===== src/rtl/ps_defs.sv =====
// Shared program-sequencer definitions: PM bus widths (shared with memory),
// the reset fetch address, and the redirect-source encoding used by ps_fetch.
package ps_defs;

  localparam int PM_ADDR_W = 16;
  localparam int PM_DATA_W = 32;
  localparam int RESET_PC  = 0;

  typedef enum logic [1:0] {
    REDIR_NONE = 2'd0,
    REDIR_JMP  = 2'd1,
    REDIR_RTS  = 2'd2
  } redir_e;

  // A jump always wins over a return; a return with a jump is not popped.
  function automatic redir_e redir_sel(input logic jmp, input logic rts);
    if (jmp)      return REDIR_JMP;
    else if (rts) return REDIR_RTS;
    else          return REDIR_NONE;
  endfunction

endpackage


===== src/rtl/ps_pc_stack.sv =====
// Hardware PC stack for call/return: LIFO of DEPTH x WIDTH return addresses.
// Push on full and pop on empty are ignored here; the caller flags them.
module ps_pc_stack #(
  parameter int DEPTH = 4,
  parameter int WIDTH = 16
) (
  input  logic             i_clk,
  input  logic             i_rst_n,
  input  logic             i_push,
  input  logic             i_pop,
  input  logic [WIDTH-1:0] i_data,
  output logic [WIDTH-1:0] o_top,
  output logic             o_full,
  output logic             o_empty
);

  localparam int PW = $clog2(DEPTH);

  logic [WIDTH-1:0] r_mem [DEPTH];
  logic [PW:0]      r_cnt;
  logic [PW-1:0]    w_wr_idx;
  logic [PW-1:0]    w_top_idx;
  logic             w_do_push;
  logic             w_do_pop;

  // Occupancy carries one extra bit so a full stack is distinguishable from empty.
  assign w_wr_idx  = r_cnt[PW-1:0];
  assign w_top_idx = w_wr_idx - PW'(1);
  assign o_full    = (r_cnt == (PW+1)'(DEPTH));
  assign o_empty   = (r_cnt == '0);
  assign o_top     = r_mem[w_top_idx];
  assign w_do_push = i_push && !o_full;
  assign w_do_pop  = i_pop && !o_empty;

  always_ff @(posedge i_clk or negedge i_rst_n) begin
    if (!i_rst_n) begin
      r_cnt <= '0;
    end else if (w_do_push) begin
      r_cnt <= r_cnt + (PW+1)'(1);
    end else if (w_do_pop) begin
      r_cnt <= r_cnt - (PW+1)'(1);
    end
  end

  always_ff @(posedge i_clk) begin
    if (w_do_push) begin
      r_mem[w_wr_idx] <= i_data;
    end
  end

endmodule


===== src/rtl/ps_fetch.sv =====
// Program-sequencer fetch stage: drives the PM read port, captures the returned
// word into the IR, handles stall and jump/call/return redirects. The PC stack
// and its sticky flags exist only when PS_PCSTACK_EN is defined.
module ps_fetch
  import ps_defs::*;
#(
  parameter int PMA_SIZE  = PM_ADDR_W,
  parameter int PMD_SIZE  = PM_DATA_W,
  parameter int STK_DEPTH = 4
) (
  input  logic                clk,
  input  logic                reset,
  input  logic                ps_stall,
  input  logic                ps_jmp,
  input  logic [PMA_SIZE-1:0] ps_jmp_add,
  input  logic                ps_call,
  input  logic                ps_rts,
  input  logic [PMD_SIZE-1:0] pm_ps_op,
  output logic                ps_pm_cslt,
  output logic                ps_pm_wrb,
  output logic [PMA_SIZE-1:0] ps_pm_add,
  output logic [PMD_SIZE-1:0] ps_ir,
  output logic                ps_ir_vld,
  output logic [PMA_SIZE-1:0] ps_ir_pc,
  output logic                ps_stk_ovf,
  output logic                ps_stk_unf
);

  logic                r_run;
  logic [PMA_SIZE-1:0] r_pc;
  logic                r_pend_vld;
  logic [PMA_SIZE-1:0] r_pend_pc;
  logic [PMD_SIZE-1:0] r_ir;
  logic                r_ir_vld;
  logic [PMA_SIZE-1:0] r_ir_pc;

  logic                w_cslt;
  redir_e              w_redir;
  logic [PMA_SIZE-1:0] w_target;
  logic                w_stk_empty;
  logic [PMA_SIZE-1:0] w_stk_top;

  assign w_cslt = r_run & ~ps_stall;

`ifdef PS_PCSTACK_EN
  logic                w_stk_full;
  logic                w_push;
  logic                w_pop;
  logic [PMA_SIZE-1:0] w_ret_pc;
  logic                r_ovf;
  logic                r_unf;

  assign w_redir  = redir_sel(ps_jmp, ps_rts);
  assign w_ret_pc = r_ir_pc + PMA_SIZE'(1);
  assign w_push   = ps_jmp && ps_call;
  assign w_pop    = (w_redir == REDIR_RTS);

  ps_pc_stack #(
    .DEPTH (STK_DEPTH),
    .WIDTH (PMA_SIZE)
  ) u_pc_stack (
    .i_clk   (clk),
    .i_rst_n (reset),
    .i_push  (w_push),
    .i_pop   (w_pop),
    .i_data  (w_ret_pc),
    .o_top   (w_stk_top),
    .o_full  (w_stk_full),
    .o_empty (w_stk_empty)
  );

  // Overflow/underflow are sticky until reset so software can poll them late.
  always_ff @(posedge clk or negedge reset) begin
    if (!reset) begin
      r_ovf <= 1'b0;
      r_unf <= 1'b0;
    end else begin
      if (w_push && w_stk_full) r_ovf <= 1'b1;
      if (w_pop && w_stk_empty) r_unf <= 1'b1;
    end
  end

  assign ps_stk_ovf = r_ovf;
  assign ps_stk_unf = r_unf;
`else
  logic w_unused_cfg;

  assign w_redir      = redir_sel(ps_jmp, 1'b0);
  assign w_stk_empty  = 1'b1;
  assign w_stk_top    = '0;
  assign ps_stk_ovf   = 1'b0;
  assign ps_stk_unf   = 1'b0;
  assign w_unused_cfg = ^{ps_call, ps_rts, (STK_DEPTH != 0)};
`endif

  // Return on an empty stack restarts from address 0.
  always_comb begin
    w_target = r_pc + PMA_SIZE'(1);
    unique case (w_redir)
      REDIR_JMP: w_target = ps_jmp_add;
      REDIR_RTS: w_target = w_stk_empty ? '0 : w_stk_top;
      default:   ;
    endcase
  end

  // A redirect flushes both the word in flight and the IR valid, even in stall;
  // IR contents stay so a later call still sees the last fetched address.
  always_ff @(posedge clk or negedge reset) begin
    if (!reset) begin
      r_run      <= 1'b0;
      r_pc       <= PMA_SIZE'(RESET_PC);
      r_pend_vld <= 1'b0;
      r_pend_pc  <= '0;
      r_ir       <= '0;
      r_ir_vld   <= 1'b0;
      r_ir_pc    <= '0;
    end else begin
      r_run <= 1'b1;
      if (w_redir != REDIR_NONE) begin
        r_pc       <= w_target;
        r_pend_vld <= 1'b0;
        r_ir_vld   <= 1'b0;
      end else if (w_cslt) begin
        r_pc       <= w_target;
        r_pend_vld <= 1'b1;
        r_pend_pc  <= r_pc;
        if (r_pend_vld) begin
          r_ir     <= pm_ps_op;
          r_ir_pc  <= r_pend_pc;
          r_ir_vld <= 1'b1;
        end
      end
    end
  end

  assign ps_pm_cslt = w_cslt;
  assign ps_pm_wrb  = 1'b0;
  assign ps_pm_add  = r_pc;
  assign ps_ir      = r_ir;
  assign ps_ir_vld  = r_ir_vld;
  assign ps_ir_pc   = r_ir_pc;

endmodule


===== config.mk =====
export PLATFORM = ihp-sg13g2
export DESIGN_NAME = ps_fetch
export DESIGN_NICKNAME = d
export VERILOG_FILES = /design/src/rtl/ps_defs.sv /design/src/rtl/ps_pc_stack.sv /design/src/rtl/ps_fetch.sv
export SDC_FILE = /design/constraint.sdc
export NUM_CORES = 1
export LEC_CHECK = 0
export ABC_AREA = 1
export ABC_CLOCK_PERIOD_IN_PS = 3490
export BUFFER_PORTS_ARGS = -buffer_cell sg13g2_buf_4
export CAP_MARGIN = 20
export CORE_ASPECT_RATIO = 0.7
export CORE_MARGIN = 17
export CORE_UTILIZATION = 55
export DETAILED_ROUTE_END_ITERATION = 10
export HOLD_SLACK_MARGIN = 0.02
export MAX_ROUTING_LAYER = Metal4
export PLACE_DENSITY_LB_ADDON = 0.05
export SLEW_MARGIN = 20
export SYNTH_ARGS = -nofsm -noshare
export SYNTH_HDL_FRONTEND = slang
export SYNTH_SLANG_ARGS = --single-unit

===== constraint.sdc =====
create_clock -name clk -period 3.49 [get_ports clk]
set_clock_uncertainty 0.15 [all_clocks]
set_input_delay 0.698 -clock clk [delete_from_list [all_inputs] [get_ports clk]]
set_output_delay 0.698 -clock clk [all_outputs]
set_load 0.02 [all_outputs]

==> flow_summary.toml, run 1 <==
[status]
status = "finished with violations"
violations = "max-fanout violations"

[critical_path]
crit_arrival_ps = 2080
path_delay_family = "simple AND/OR/NAND/NOR gates"
rr_endpoint = "ps_ir_pc[0]"
critPathKind = "in -> reg"
end_kind = "flip-flop"
worstPathRequired_ps = 3540
cp_cell_sequence = "buf_4 -> nor2b_1 -> nor2_1 -> nor2_1 -> nand2_1 -> buf_1 -> buf_1 -> buf_1 -> o21ai_1"
reg2reg_from = "r_run"
crit_path_end = "ps_ir_pc[0]"
slowest_stage = "nand2_1"
worstSetupStartpoint = "ps_stall"
path_buf_inv = 4
worst-path-stages = 9
cpPeakStageDelay_ps = 280
r2r_cells = 8
cp_max_fo = 8
startpoint_type = "input pin"
r2r_slack_ps = 1680
cpMostUsedCell = "buf_1"

[die]
initial_core_util_pct = 56.9
die_h_um = 124
fp.dieW_um = 162
rows = 23
pin_count = 123
die-area_um2 = 20000
tapCellCount = 0
coreArea_um2 = 11100

[power_and_ir_drop]
power_frac_clock_pct = 22.3
p_sw_share_pct = 20.8
ir_drop_mv = 2.45
seq_power_share_pct = 59.0
p_switching_mw = 0.565
powerDensity_nw_per_um2 = 317
combPwrFrac_pct = 18.7
totalPowerFinal_mw = 2.72
p_leak_nw = 235
internal-power_mw = 2.16

[route]
postRouteAntennaNets = 0
totalWireLength_um = 12100
wl_per_cell_um = 24.9
drt-initial-drc-count = 163
dr.pass1.iters = 4
routed_via_density = 5.33
route.vias.total = 2580
drcViolationCount = 0

[global_routing]
grt_pass1_vias = 2852
grt_antenna_before_repair = 0
grt_util_all_layers_pct = 11.7
grt_first_pass_wirelength_um = 18800
grt_max_degree = 17
grt.overflow.total = 0

[clock_tree]
cts_resized = 0
cts_setup_buffers = 0
clkSinkCount = 83
cts_max_level = 4
cts_made_buffers = 17
clockRootBuffer = "buf_4"
hold_buffers = 0
insertion_delay_ps = 330
cts_max_path_buffers = 2
cts_tree = "done"
path_clk_slew_ps = 30

[sta]
fin_crit_ps = 2020
finalSetupViolCount = 0
max_freq_mhz = 494
finalWorstSetupSlack_ps = 1470
final-hold-violation-count = 0
max_slew_margin_pct = 88.7
final.setup.tns_ps = 0
worst_slew_pin_slew_ps = 282
fin_hold_ws_ps = 141
rsz0062_at_grt = "false"
min_period_over_period_pct = 58.0
drv_fanout = 1
final-max-slew-violation-count = 0

[yosys]
syn-cell-area_um2 = 6310
syn-instance-count = 322
synthXorXnorAreaFrac_pct = 0.230
yosysWarningCount = 1
synth.avg_cell_area_um2 = 19.6
synth_comb_area_leader = "simple AND/OR/NAND/NOR gates"
yosys.area.top_type = "dfrbpq_1"
yosysUniqueCellTypes = 22
synthMuxAreaShare_pct = 9.48
synth-compound-area-share_pct = 6.06
synth_area_leaders = "dfrbpq_1 64%, mux2_1 9.5%, nand2_1 7.5%"
synth_top_area_share_pct = 64.4
ys_seq_elements = 83
yosys.area_share.simple_pct = 14.8
ys_seq_area_share_pct = 64.4

[finish]
final_area_um2 = 8570
nets = 527
layout_common_cells = "118 x buf_4, 83 x dfrbpq_1, 65 x nand2_1, 43 x inv_1, 33 x mux2_1"
drive_gt1_share_pct = 28.9
area_growth_pct = 35.8
final_common_cell = "buf_4"
insertedDiodeCount = 0

[placed_design]
hpwl_um = 9590
io_buffers = 117
post_dp_cell_area_um2 = 8110
pre_cts_slack_ps = 1130
place.gp.congestion = 0.639

[flow_run]
cap_viol_max_count = 0

[worst_hold_path]
holdCritPathClass = "reg -> reg"
==> cells by family (layout without fill, tap and decap cells) <==
group / count (synthesis) / after routing
xor gates and xnor gates: 1 / 1
buffers and inverters: 48 / 208
other: 2 / 4
AOI/OAI and AO/OA: 41 / 41
DFF: 83 / 83
and+or+nand+nor: 114 / 114
muxes: 33 / 33
==> stage by stage <==
step,cells,utilization (%)
after floorplan,324,-
after global placement,454,73.1
after detailed placement,454,73.1
after CTS,484,77.2
after global routing,484,77.2
final,484,77.2
==> cell usage after synthesis <==
cell type / instances
nor2_1: 8
tiehi: 1
a21oi_1: 5
o21ai_1: 31
nand2_1: 65
a21o_1: 1
nand3b_1: 1
mux2_1: 33
buf_2: 5
xnor2_1: 1
inv_1: 30
dfrbpq_1: 83
nor2b_1: 2
nand2b_1: 5
nand4_1: 1
nor3_2: 3
tielo: 1
or2_2: 1
nand3_1: 26
a22oi_1: 4
buf_1: 13
nand2_2: 2
==> flip-flops by register name, summed over array words and instances (netlist names) <==
signal and cells:
ps_ir 32, ps_ir_pc 16, ps_pm_add 16, r_pend_pc 16
ps_ir_vld 1, r_pend_vld 1, r_run 1
==> worst min-delay path by stage <==
stage                         to         start  cells after the start
finish               ps_ir_pc[3]   ps_ir_pc[3]                      2
global placement     ps_ir_pc[8]   ps_ir_pc[8]                      2
floorplan           r_pend_pc[0]  r_pend_pc[0]                      2
CTS                  ps_ir_pc[8]   ps_ir_pc[8]                      2
detailed placement   ps_ir_pc[8]   ps_ir_pc[8]                      2
global route         ps_ir_pc[7]   ps_ir_pc[7]                      2
==> worst register-to-register path, stage by stage, from the launching register on <==
cell,delay (ps)
dfrbpq_1,170
nor2b_1,120
nor2_1,100
nor2_1,240
nand2_1,280
buf_1,200
buf_1,160
buf_1,150
o21ai_1,100
==> power groups by stage <==
stage	Combinational [mW]	Sequential, mW	Clock, mW
finish	0.508	1.61	0.607
global route	0.550	1.62	0.660
CTS	0.518	1.61	0.618
detailed placement	0.515	1.62	0
global placement	0.508	1.61	0
floorplan	0.142	1.69	0
==> area by class of cell <==
cell class | instances | area, um2
flip-flops and latches | 83 | 4070
multi-input cells | 189 | 1930
inverters | 30 | 163
fillers | 431 | 2530
clock buffers | 17 | 392
repair buffers | 148 | 1920
tie cells | 4 | 29.0
clock inverters | 13 | 70.8
==> layer usage <==
layer | share of wire, % | global-route usage, % | wire length, um | up-vias
Metal1 | - | - | - | 1427
Metal2 | 53 | 20.6 | 6410 | 1127
Metal3 | 46 | 13.8 | 5550 | 26
Metal4 | 0.84 | 0 | 101 | 0
Metal5 | 0 | - | 0 | -
Note: power is estimated with default switching activity, not from simulation.
==> run 2: changes to the inputs <==
--- a/config.mk
+++ b/config.mk
@@ -6,12 +6,12 @@
 export NUM_CORES = 1
 export LEC_CHECK = 0
 export ABC_AREA = 1
-export ABC_CLOCK_PERIOD_IN_PS = 3490
+export ABC_CLOCK_PERIOD_IN_PS = 1830
 export BUFFER_PORTS_ARGS = -buffer_cell sg13g2_buf_4
 export CAP_MARGIN = 20
 export CORE_ASPECT_RATIO = 0.7
 export CORE_MARGIN = 17
-export CORE_UTILIZATION = 55
+export CORE_UTILIZATION = 46
 export DETAILED_ROUTE_END_ITERATION = 10
 export HOLD_SLACK_MARGIN = 0.02
 export MAX_ROUTING_LAYER = Metal4
==> constraint.sdc (replaced) <==
create_clock -name clk -period 1.83 [get_ports clk]
set_clock_uncertainty 0.15 [all_clocks]
set_input_delay 0.366 -clock clk [delete_from_list [all_inputs] [get_ports clk]]
set_output_delay 0.366 -clock clk [all_outputs]
set_load 0.02 [all_outputs]
==> run 2 against run 1 <==
The run still ends with max-fanout violations unresolved. Die area up 15%. Non-clock buffer count up 23. Sequential share of layout area down 2.9 points.
==> flow_summary.toml, run 2 (synthesis results as in run 1) <==
[sta]
final-hold-violation-count = 0
final-max-slew-violation-count = 0
max_slew_margin_pct = 90.6
drv_fanout = 1
finalWorstSetupSlack_ps = 94.2
fin_crit_ps = 1740
max_freq_mhz = 576
min_period_over_period_pct = 94.8
worst_slew_pin_slew_ps = 237
finalSetupViolCount = 0

[die]
pin_count = 123
die-area_um2 = 23000
rows = 25
fp.dieW_um = 174
initial_core_util_pct = 47.8
coreArea_um2 = 13200
die_h_um = 132
tapCellCount = 0

[global_routing]
grt_max_degree = 17
grt.overflow.total = 0
grt_util_all_layers_pct = 10.3
grt_pass1_vias = 2854
grt_antenna_before_repair = 0
grt_first_pass_wirelength_um = 19300

[clock_tree]
path_clk_slew_ps = 30
clkSinkCount = 83
cts_max_path_buffers = 2
cts_tree = "done"
cts_max_level = 4
clockRootBuffer = "buf_8"
hold_buffers = 0
insertion_delay_ps = 290
cts_made_buffers = 17

[power_and_ir_drop]
p_switching_mw = 1.19
power_frac_clock_pct = 32.0
p_leak_nw = 340
ir_drop_mv = 10.6
combPwrFrac_pct = 16.5
seq_power_share_pct = 51.4
totalPowerFinal_mw = 5.96
p_sw_share_pct = 19.9
internal-power_mw = 4.78
powerDensity_nw_per_um2 = 652

[critical_path]
cp_max_fo = 5
cpPeakStageDelay_ps = 220
slowest_stage = "nand4_1"
r2r_slack_ps = 90
critPathKind = "reg -> reg"
path_buf_inv = 0
startpoint_type = "flip-flop"
path_delay_family = "simple AND/OR/NAND/NOR gates"
end_kind = "flip-flop"
crit_arrival_ps = 1760
worstPathRequired_ps = 1850
cp_cell_sequence = "nand2_2 -> nor3_2 -> nand4_1 -> nor3_2 -> nand3_1 -> nor3_2 -> nand3_1 -> nand3_1 -> nand2_1"

[flow_run]
cap_viol_max_count = 0

[placed_design]
io_buffers = 117
pre_cts_slack_ps = 143
placed_cells = 463
post_dp_cell_area_um2 = 8220
hpwl_um = 9620
place.gp.congestion = 0.620

[finish]
nets = 550
area_growth_pct = 44.9
largest_register_ffs = 32
final_area_um2 = 9150
layout_common_cells = "119 x buf_4, 81 x dfrbpq_1, 65 x nand2_1, 44 x buf_1, 42 x inv_1"
instances_no_fill = 507
final_common_cell = "buf_4"
insertedDiodeCount = 0
drive_gt1_share_pct = 30.2

[status]
status = "finished with violations"
violations = "max-fanout violations"

[route]
drcViolationCount = 0
wl_per_cell_um = 24.5
totalWireLength_um = 12400
drt-initial-drc-count = 118
routed_via_density = 5.28
dr.pass1.iters = 4
route.vias.total = 2675
postRouteAntennaNets = 0

[worst_hold_path]
holdCritPathClass = "in -> reg"
run 2: cell count changes in the layout (fill, tap and decap cells not counted), sizes merged:
cell and delta:
buf +23
run 2: layer usage:
metal	vias up	global-route usage, %	wire [um]
Metal1	1482	-	-
Metal2	1185	18.8	7010
Metal3	8	11.7	5370
Metal4	0	0	27
Metal5	-	-	0
run 2: area by class of cell:
type | count | area (um2)
repair buffers | 171 | 2130
clock buffers | 17 | 749
inverters | 30 | 165
clock inverters | 13 | 70.8
tie cells | 4 | 29.0
multi-input cells | 189 | 1930
flip-flops and latches | 83 | 4070
fillers | 590 | 4050
run 2: path summary, 6_finish.rpt:
path                         startpoint       endpoint  cells after the start
max                        ps_pm_add[0]  ps_pm_add[14]                      9
min                         pm_ps_op[7]       ps_ir[7]                      2
max reg2reg                ps_pm_add[0]  ps_pm_add[14]                      9
min reg2reg                 ps_ir_pc[3]    ps_ir_pc[3]                      2
max in group asynchronous         reset      ps_ir[26]                      3
min in group asynchronous         reset      ps_ir[14]                      1
run 2: through the flow:
step                      hold WS [ps]  utilization [%]  TNS [ps]
after global placement             131             62.3         0
after detailed placement           134             62.3         0
final                              114             69.3         0
after global routing              94.2             69.3     -59.6
after floorplan                    123                -         0
after CTS                         96.7             68.5         0
run 2: timing repair:
item	in CTS	in global routing
gates resized for setup	0	3
setup endpoints to repair	0	2
setup buffers	0	14
run 2: power groups by stage:
stage / Combinational (mW) / Clock, mW / Sequential (mW)
2_1_floorplan: 0.271 / 0 / 3.23
6_report: 0.984 / 1.91 / 3.07
3_3_place_gp: 0.984 / 0 / 3.08
4_1_cts: 0.997 / 1.94 / 3.07
5_1_grt: 1.07 / 2.01 / 3.10
3_5_place_dp: 0.988 / 0 / 3.09
==> run 3: changes to the inputs <==
--- a/config.mk
+++ b/config.mk
@@ -14,9 +14,10 @@
 export CORE_UTILIZATION = 46
 export DETAILED_ROUTE_END_ITERATION = 10
 export HOLD_SLACK_MARGIN = 0.02
-export MAX_ROUTING_LAYER = Metal4
 export PLACE_DENSITY_LB_ADDON = 0.05
+export SKIP_CTS_REPAIR_TIMING = 1
 export SLEW_MARGIN = 20
 export SYNTH_ARGS = -nofsm -noshare
 export SYNTH_HDL_FRONTEND = slang
 export SYNTH_SLANG_ARGS = --single-unit
+export TNS_END_PERCENT = 50
==> run 3 against run 2 <==
The flow still finishes with violations (max-fanout violations). Sequential power hardly changed. Sequential cell count stayed put. Design area stayed put. Clock-buffer cell count stayed put. Sequential share of layout area stayed put. Cell count stayed put. Critical path depth stayed put. Die area stayed put. First-iteration DRC count is 6.8% higher.
==> flow_summary.toml, run 3 (synthesis results as in run 1) <==
[sta]
min_period_over_period_pct = 94.7
worst_slew_pin_slew_ps = 236
fin_crit_ps = 1730
finalWorstSetupSlack_ps = 97.2
max_freq_mhz = 577
finalSetupViolCount = 0
fin_hold_ws_ps = 114
max_slew_margin_pct = 90.6
final-max-slew-violation-count = 0
drv_fanout = 1
final-hold-violation-count = 0

[finish]
utilization_pct = 69.3
insertedDiodeCount = 0
layout_common_cells = "119 x buf_4, 81 x dfrbpq_1, 65 x nand2_1, 44 x buf_1, 42 x inv_1"
final_area_um2 = 9150
multi_input_area_um2 = 1930
final_common_cell = "buf_4"
regArea_um2 = 4070
area_growth_pct = 44.9
nets = 550
largest_register_ffs = 32
drive_gt1_share_pct = 30.2
instances_no_fill = 507
fillers = 590

[placed_design]
placed_cells = 463
place.gp.congestion = 0.497
post_dp_cell_area_um2 = 8220
io_buffers = 117
hpwl_um = 9620
pre_cts_slack_ps = 143

[critical_path]
worstPathRequired_ps = 1850
r2r_slack_ps = 100
crit_arrival_ps = 1750
rr_endpoint = "ps_pm_add[14]"
startpoint_type = "flip-flop"
r2r_cells = 9
end_kind = "flip-flop"
critPathKind = "reg -> reg"
reg2reg_from = "ps_pm_add[0]"
cp_max_fo = 5

[route]
wl_per_cell_um = 24.5
routed_via_density = 5.26
totalWireLength_um = 12400
dr.pass1.iters = 4
route.vias.total = 2665
drcViolationCount = 0
drt-initial-drc-count = 126
postRouteAntennaNets = 0

[power_and_ir_drop]
powerDensity_nw_per_um2 = 652
p_leak_nw = 340
ir_drop_mv = 10.6

[clock_tree]
clockRootBuffer = "buf_8"
cts_made_buffers = 17
path_clk_slew_ps = 30
insertion_delay_ps = 290
clkSinkCount = 83
cts_tree = "done"
cts_max_level = 4
cts_max_path_buffers = 2

[worst_hold_path]
whs_path_depth = 2
holdCritPathClass = "in -> reg"
min_to = "ps_ir[7]"
hold_path_startpoint = "pm_ps_op[7]"

[global_routing]
grt_first_pass_wirelength_um = 19200
grt_antenna_before_repair = 0
grt_util_all_layers_pct = 7.39
grt.overflow.total = 0
grt_max_degree = 17
grt_pass1_vias = 2839

[die]
fp.dieW_um = 174
pin_count = 123
die_h_um = 132
initial_core_util_pct = 47.8
rows = 25
coreArea_um2 = 13200
die-area_um2 = 23000
tapCellCount = 0

[flow_run]
cap_viol_max_count = 0

[status]
status = "finished with violations"
violations = "max-fanout violations"
## run 3: cell counts in the layout (fill, tap and decap cells not counted)
Identical to the previous run, type by type.
## run 3: area by class of cell
class | instances | area share, %
Sequential cell | 83 | 44.5
Timing Repair Buffer | 171 | 23.3
Clock buffer | 17 | 8.19
Inverter | 30 | 1.80
Clock inverter | 13 | 0.774
Tie cell | 4 | 0.317
Multi-Input combinational cell | 189 | 21.1
## run 3: per-stage QoR
step,setup TNS (ps),power [mW]
2_1_floorplan,0,3.50
3_3_place_gp,0,4.06
3_5_place_dp,0,4.08
4_1_cts,0,6.01
5_1_grt,-59.2,6.18
6_report,0,5.96
## run 3: critical path: stages (launching register included)
cell	delay, ps
dfrbpq_2	210
nand2_2	90
nor3_2	170
nand4_1	210
nor3_2	170
nand3_1	170
nor3_2	180
nand3_1	140
nand3_1	70
nand2_1	50
## run 3: where the power goes
part	internal, mW	switching, mW	total, mW
Sequential	2.92	0.145	3.07
Clock	1.33	0.584	1.91
Combinational	0.528	0.457	0.985
## run 3: how the worst max path moves through the flow
stage	start	to	depth (start not counted)
after floorplan	ps_jmp	ps_ir[10]	8
after global placement	ps_stall	ps_ir[21]	8
after detailed placement	ps_stall	ps_ir[15]	8
after CTS	ps_pm_add[0]	ps_pm_add[14]	9
after global routing	ps_pm_add[0]	ps_pm_add[14]	9
final	ps_pm_add[0]	ps_pm_add[14]	9
## run 3: metal layers
metal	global-route usage, %	vias up	routed length (um)
Metal2	18.8	1178	7010
Metal4	0	0	29
Metal3	11.7	8	5380
Metal1	-	1479	-
Metal5	0	-	0
